### config.mk
export PLATFORM = asap7
export DESIGN_NAME = mem_write_ctrl
export DESIGN_NICKNAME = d
export VERILOG_FILES = /design/src/rtl/mem_write_ctrl.sv
export SDC_FILE = /design/constraint.sdc
export NUM_CORES = 2
export LEC_CHECK = 0
export ABC_CLOCK_PERIOD_IN_PS = 530
export BUFFER_PORTS_ARGS = -buffer_cell BUFx4_ASAP7_75t_R
export CAP_MARGIN = 0
export CORE_MARGIN = 2.5
export CORE_UTILIZATION = 64
export CORNER = TC
export CTS_BUF_LIST = BUFx4_ASAP7_75t_R
export CTS_CLUSTER_SIZE = 30
export DETAILED_ROUTE_END_ITERATION = 6
export GPL_TIMING_DRIVEN = 0
export PLACE_DENSITY = 0.87
export SETUP_SLACK_MARGIN = 50.0
export SLEW_MARGIN = 15
export SYNTH_ARGS = -nofsm -noshare
export SYNTH_HDL_FRONTEND = slang
export SYNTH_SLANG_ARGS = --single-unit
### constraint.sdc
# times in ps, capacitances in fF
create_clock -name clk -period 530 [get_ports clk]
set_clock_uncertainty 20 [all_clocks]
set_input_delay 26.5 -clock clk [delete_from_list [all_inputs] [get_ports clk]]
set_output_delay 26.5 -clock clk [all_outputs]
set_load 1 [all_outputs]
### src/rtl/mem_write_ctrl.sv
// Write-side controller for byte lookup memories: word, bit-RMW and fill
// requests over valid/ready, with a registered read-first read port.
module mem_write_ctrl #(
  parameter int DATA_W = 8,
  parameter int ADDR_W = 8,
  parameter int DEPTH  = 256
) (
  input  logic                      clk,
  input  logic                      rst_n,
  input  logic                      wr_valid,
  output logic                      wr_ready,
  input  logic [1:0]                wr_mode,
  input  logic [ADDR_W-1:0]         wr_base,
  input  logic [ADDR_W-1:0]         wr_offset,
  input  logic [DATA_W-1:0]         wr_data,
  input  logic [$clog2(DATA_W)-1:0] wr_bit_sel,
  input  logic [ADDR_W-1:0]         wr_len,
  input  logic [ADDR_W-1:0]         rd_addr,
  output logic [DATA_W-1:0]         rd_data,
  output logic                      busy,
  output logic                      done,
  output logic                      err
);

  localparam int SW = $clog2(DATA_W);
  localparam int IW = $clog2(DEPTH);
  localparam logic [ADDR_W:0] LIMIT = (ADDR_W+1)'(DEPTH);
  localparam logic [ADDR_W-1:0] ONE = ADDR_W'(1);

  localparam logic [1:0] M_WORD = 2'b00;
  localparam logic [1:0] M_BIT  = 2'b01;
  localparam logic [1:0] M_FILL = 2'b10;

  typedef enum logic [1:0] {IDLE, BIT_RMW, FILL} state_t;

  state_t            state;
  logic [DATA_W-1:0] mem [DEPTH];
  logic [ADDR_W-1:0] ptr;
  logic [ADDR_W-1:0] count;
  logic [DATA_W-1:0] lat_data;
  logic [SW-1:0]     lat_sel;
  logic [ADDR_W-1:0] ea;
  logic              accept;
  logic              we;
  logic [ADDR_W-1:0] wa;
  logic [DATA_W-1:0] wd;

  function automatic logic oor(input logic [ADDR_W-1:0] a);
    return {1'b0, a} >= LIMIT;
  endfunction

  assign ea       = wr_base + wr_offset;
  assign wr_ready = (state == IDLE);
  assign busy     = ~wr_ready;
  assign accept   = wr_valid && wr_ready;

  // ptr doubles as the latched target address in BIT_RMW
  always_comb begin
    we = 1'b0;
    wa = ea;
    wd = wr_data;
    unique case (state)
      IDLE: begin
        we = accept && !oor(ea) &&
             (wr_mode == M_WORD || wr_mode == M_FILL);
      end
      BIT_RMW: begin
        wa = ptr;
        wd = mem[ptr[IW-1:0]];
        wd[lat_sel] = lat_data[0];
        we = !oor(ptr);
      end
      FILL: begin
        wa = ptr;
        wd = lat_data;
        we = !oor(ptr);
      end
      default: ;
    endcase
    we = we && rst_n;
  end

  always_ff @(posedge clk) begin
    if (we) mem[wa[IW-1:0]] <= wd;
  end

  always_ff @(posedge clk or negedge rst_n) begin
    if (!rst_n) begin
      state    <= IDLE;
      ptr      <= '0;
      count    <= '0;
      lat_data <= '0;
      lat_sel  <= '0;
      done     <= 1'b0;
      err      <= 1'b0;
      rd_data  <= '0;
    end else begin
      done    <= 1'b0;
      rd_data <= oor(rd_addr) ? '0 : mem[rd_addr[IW-1:0]];
      unique case (state)
        IDLE: begin
          if (wr_valid) begin
            lat_data <= wr_data;
            lat_sel  <= wr_bit_sel;
            count    <= wr_len;
            ptr      <= ea;
            unique case (1'b1)
              wr_mode == M_WORD: begin
                done <= 1'b1;
                err  <= oor(ea);
              end
              wr_mode == M_BIT: begin
                state <= BIT_RMW;
                err   <= 1'b0;
              end
              wr_mode == M_FILL: begin
                ptr <= ea + ONE;
                err <= oor(ea);
                if (wr_len == '0) done  <= 1'b1;
                else              state <= FILL;
              end
              default: begin
                done <= 1'b1;
                err  <= 1'b1;
              end
            endcase
          end
        end
        BIT_RMW: begin
          state <= IDLE;
          done  <= 1'b1;
          if (oor(ptr)) err <= 1'b1;
        end
        FILL: begin
          ptr   <= ptr + ONE;
          count <= count - ONE;
          if (oor(ptr)) err <= 1'b1;
          if (count == ONE) begin
            state <= IDLE;
            done  <= 1'b1;
          end
        end
        default: state <= IDLE;
      endcase
    end
  end

endmodule

---- Word level (Yosys, flattened, before mapping) ----
Memories as Yosys holds them, arrays and structs flattened. A register that Yosys moved wholly into a read port is not among the register bits.
Cells that the tools add are included.
word-level totals
  memory bits (writable) .................. 2048
  input bits .............................. 48
  memories kept ........................... 1
  output and inout port bits .............. 12
  word-level logic and storage cells ...... 63
  register bits after elaboration ......... 31
operators by class
  multiplexer cells ....................... 24
  eq/ne operators ......................... 9
  reduce and logical (&&, ||, !) cells .... 15
  add/subtract/negate cells ............... 4
  bitwise operators ....................... 1
  $lt $le $gt $ge ......................... 2
memory list
  memory  depth  bits a word  rd ports  clocked after Yosys merged registers in  write ports  line  RTL
  mem     256    8            2         1                                        1            37    logic [DATA_W-1:0] mem [DEPTH];
operators by type and width
  kind                 number
  $pmux 8 s2           3
  $mux 8               4
  $add 8x1->8 const B  2
  $add 8x8->8          1
  $bwmux 8             1
  $eq 8x1->1 const B   1
  $logic_not 8->1      1
  $pmux 2 s2           2
  $sub 8x1->8 const B  1
  $mux 1               7
  $mux 2               3
  $eq 2x1->1 const B   2
  $eq 2x2->1 const B   2
  $logic_and 1x1->1    4
  $logic_not 2->1      2
  $lt 3x4->1 const B   1
  $ne 2x2->1 const B   2
  $pmux 1 s2           2
  $reduce_and 2->1     2
  $reduce_and 4->1     1
  $demux 1 s3          1
  $ge 3x1->1 const B   1
  $ne 3x1->1 const B   1
  $ne 3x3->1 const B   1
  other kinds (7)      7

---- Depth between registers and ports, before layout ----
  depth after elaboration ................. 7
  mapped depth ............................ 16
  gate-level depth less buffers ........... 11

---- Worst setup path after synthesis ----
Ideal clock, no wire load.
  kind .................................... flip-flop to flip-flop
  start ................................... reg ptr[1]
  end ..................................... mem mem[189][1]
  arrival ................................. 463.2 ps
  period minus slack after synthesis ...... 503.3 ps
  data required time ...................... 489.9 ps
  setup time .............................. 20.1 ps
  buffers on the path ..................... 5
  setup slack ............................. 26.7 ps
  cell stages (with the launch flop) ...... 15
  cells stage by stage .................... DFFASRHQNx1 > INVx2 > AND2x2 > BUFx2 > BUFx2 > BUFx2 > AOI21x1 > AO33x2 > OA31x2 > OR4x1 > AO32x1 > AOI21x1 > BUFx3 > BUFx2 > AO21x1
on the way
  cells in the longest elaborated chain, start to end .. 3
  elaborated cells between the ends (all ways) .. 4
  those cells by class .................... mux (3); memory (1)
ends and longest elaborated chain
  what                    line  RTL
  start, declared         38    logic [ADDR_W-1:0] ptr;
  start signal, assigned  117   ptr <= ea + ONE;
  start signal, assigned  135   ptr <= ptr + ONE;
  $mem_v2 256x8           -
  $bwmux 8                70    wd[lat_sel] = lat_data[0];
  $pmux 8 s2              62    unique case (state)
  end, declared           37
Parallel ways exist; a longest one is shown, timed or not.

---- Worst setup path in the final report ----
  start ................................... reg ptr[3]
  end ..................................... mem mem[180][6]
The elaborated chain is that of the path after synthesis.

==> results.yml <==
yosys:
  synth_comb_area_leader: "compound AO/OA/AOI/OAI gates"
  syn_inst: 17200
  synth_seq_area_share_pct: 30.8
  synth_xor_area_share_pct: 0.178
  synthAdderAreaFrac_pct: 0.0235
  yosys.cell_types.count: 49
  yosysTopAreaCellShare_pct: 30.1
  synth_compound_gate_area_share_pct: 31.4
  mappedNetlistArea_um2: 1980
  yosysTopAreaCell: "DFFHQNx1"
  ys_ff_latch: 2087
  synth-async-reset-ratio_pct: 1.87
  netlist_top_cells_area: "DFFHQNx1 (30%), NAND2x1 (12%), OA211x2 (9.9%)"
  synth_flop_cell: "DFFHQNx1"
  synth.avg_cell_area_um2: 0.115
  synthSimpleGateAreaFrac_pct: 28.2
  yosysWarnings: 1
power_and_ir_drop:
  power_frac_seq_pct: 25.2
  pwr-share-comb_pct: 65.0
  p_leak_nw: 2140
  ir_worst_vdd_uv: 9950
  power_density_nw_per_um2: 17200
  intPower_mw: 17.8
  power_frac_clock_pct: 9.8
  p_switching_mw: 19.4
  swShare_pct: 52.1
routing:
  antenna_left: 0
  wl_m4_um: 35500
  drc_errors: 64
  drtPass1Iterations: 7
  vias: 260000
  via_per_inst: 13.6
  drt_wl_total_um: 164000
  wl_m2_um: 26300
  initialDrtViolationCount: 19700
  wire_per_inst_um: 8.59
  wl_m3_um: 46200
  top_layer: "M7"
critical_path:
  cp_data_required_time_ps: 684
  worstPathArrival_ps: 932
  reg2reg_depth: 14
  path_class: "flip-flop to flip-flop"
  end_kind: "flip-flop"
  start_kind: "flip-flop"
  crit_fanout: 10
clock_tree:
  clk_latency_ps: 212
  cts_num_sinks: 2087
  clkTransAtPathRegs_ps: 20
  cts_made_buffers: 366
  htree_levels: 5
  cts_tree: "built"
  clock_path_buffers: 4
  root_buffer: "BUFx4"
grt:
  grt_first_pass_wirelength_um: 190000
  grt_pass1_vias: 180000
  grt-ovfl-total: 0
  grt_start_max_net_pins: 40
  track_usage_pct: 49.3
layout:
  drive_gt1_share_pct: 41.1
  final_net_count: 18300
  mostFrequentLayoutCell: "NAND2x1"
  fin_area_um2: 2160
  final_cell_mix: "NAND2x1 (2750), AO21x1 (2106), DFFHQNx1 (2048), OA211x2 (1688), OA21x2 (1478)"
  n_antenna_cell: 0
  syn2layout_area_growth_pct: 8.72
placement:
  place_area_um2: 2020
  dp_hpwl_um: 109000
  routabilityCongestion: 1.06
  portBuffers: 56
sta:
  rsz0062_at_grt: "true"
  final-setup-viol-count: 2055
  drv_slew: 0
  relSlewSlack_pct: 0.385
  hold_ws_ps: -7.50
  finalCriticalPeriod_ps: 778
  period_share_pct: 147
  tightestPinTransition_ps: 319
  final_hold_viol_count: 10
  fmax_ghz: 1.29
  setup_ws_ps: -248
  finalSetupTns_ps: -433746
run:
  drv_cap: 0
floorplanning:
  die-area_um2: 3680
  initial_core_util_pct: 64.5
  die_w_um: 60.7
  pin_count: 60
  coreArea_um2: 3080
  rows: 205
  die-height_um: 60.7
run_status:
  status: "finished, violations left"
  violations: "design-rule violations, negative hold slack, negative setup slack"
min_path:
  min_path_type: "input pin to async pin"
==> path summary, 6_finish.rpt <==
kind / start / endpoint / slack [ps]
setup / recovery: ptr[3]$_DFFE_PN0P_ / mem[180][6]$_DFFE_PP_ / -248
hold / removal: rst_n / count[4]$_DFFE_PN0P_ / -8
setup reg to reg: ptr[3]$_DFFE_PN0P_ / mem[180][6]$_DFFE_PP_ / -248
hold reg to reg: mem[0][6]$_DFFE_PP_ / mem[0][6]$_DFFE_PP_ / 46
max in group asynchronous: rst_n / rd_data[7]$_DFF_PN0_ / 427
min in group clk: wr_data[5] / lat_data[5]$_DFFE_PN0P_ / -4
==> stage by stage <==
step | hold WS, ps | worst slack [ps] | power [mW] | util, % | std cells
final | -7.50 | -248 | 37.1 | 70.1 | 19100
after global routing | 0.713 | -172 | 35.2 | 70.1 | 19100
after CTS | 0.317 | -164 | 33.1 | 69.0 | 18900
after detailed placement | 38.3 | -325 | 28.9 | 65.5 | 17900
after global placement | 37.3 | -329 | 28.8 | 65.5 | 17900
after floorplan | -14.7 | 43.8 | 21.9 | - | 17300
==> worst max-delay path: stages, from the launching register on <==
cell         delay, ps
DFFASRHQNx1         59
BUFx2               39
INVx4               48
BUFx4f              61
BUFx4f              65
BUFx4f              65
AO21x1              36
AND3x2              40
OAI22x1             25
AOI221x1            44
AO31x2              42
BUFx6f              21
BUFx3               33
BUFx2               52
OA21x2              34
==> power by group through the flow <==
stage	sequential, mW	clock (mW)	combinational [mW]
6_report	9.36	3.65	24.1
5_1_grt	9.32	3.67	22.2
4_1_cts	9.22	3.48	20.4
3_5_place_dp	9.39	0	19.5
3_3_place_gp	9.40	0	19.4
2_1_floorplan	8.81	0	13.1
==> Yosys cell counts, drive strengths merged (9+ instances only) <==
| cell type | count |
|---|---|
| OAI21 | 63 |
| DFFASRHQN | 39 |
| BUF | 1743 |
| OA33 | 23 |
| AO32 | 88 |
| AOI211 | 21 |
| NOR2 | 603 |
| DFFHQN | 2048 |
| AO22 | 9 |
| INV | 1148 |
| OA211 | 1688 |
| AO221 | 100 |
| OA21 | 1478 |
| AND2 | 991 |
| AO33 | 24 |
| AO21 | 2108 |
| OR5 | 53 |
| OR4 | 389 |
| XNOR2 | 13 |
| XOR2 | 9 |
| NAND3 | 17 |
| OR2 | 288 |
| AOI21 | 320 |
| AND3 | 397 |
| OAI22 | 12 |
| OR3 | 485 |
| NAND2 | 2754 |
| AND5 | 10 |
| AND4 | 255 |
==> registers in the layout, indices dropped and copies added (netlist names) <==
register  flops
ptr           8
count         8
done          1
err           1
lat_data      8
state         2
mem        2048
lat_sel       3
rd_data       8
==> repair_timing <==
| item | CTS | global route |
|---|---|---|
| endpoints found under the hold margin | 189 | 2 |
| gates cloned | 19 | 16 |
| setup buffers | 73 | 134 |
| hold buffers | 313 | 2 |
| pin swaps | 24 | 73 |
| setup endpoints to repair | 2054 | 2056 |
==> cell families (layout without fill, tap and decap cells) <==
| logic type | Yosys count | count (layout) |
|---|---|---|
| AND/OR/NAND/NOR | 6243 | 6243 |
| AO/OA/AOI/OAI | 5973 | 5973 |
| buffers and inverters | 2891 | 4093 |
| flip-flops | 2087 | 2087 |
| XOR/XNOR | 22 | 22 |
| adder cells (fa/ha/maj) | 3 | 3 |
| other | 1 | 39 |
==> cell type report <==
| cell class | instances | area [um2] |
|---|---|---|
| multi-input combinational | 12200 | 1190 |
| buffer | 1743 | 172 |
| tie | 39 | 1.71 |
| clock inverter | 68 | 4.53 |
| clock buffer | 515 | 52.6 |
| inverter | 1148 | 50.5 |
| sequential | 2087 | 612 |
| timing repair buffer | 619 | 58.3 |
| tap | 617 | 18.0 |
| fill | 17100 | 921 |
==> routing by layer <==
| metal | GRT usage, % | vias to the layer above |
|---|---|---|
| M1 | - | 61600 |
| M4 | 48.5 | 23300 |
| M2 | 60.5 | 113000 |
| M6 | 34.7 | 7205 |
| M7 | 24.2 | - |
| M5 | 47.4 | 12300 |
| M3 | 62.2 | 42200 |
No activity file was read; power rests on OpenSTA's default activity.
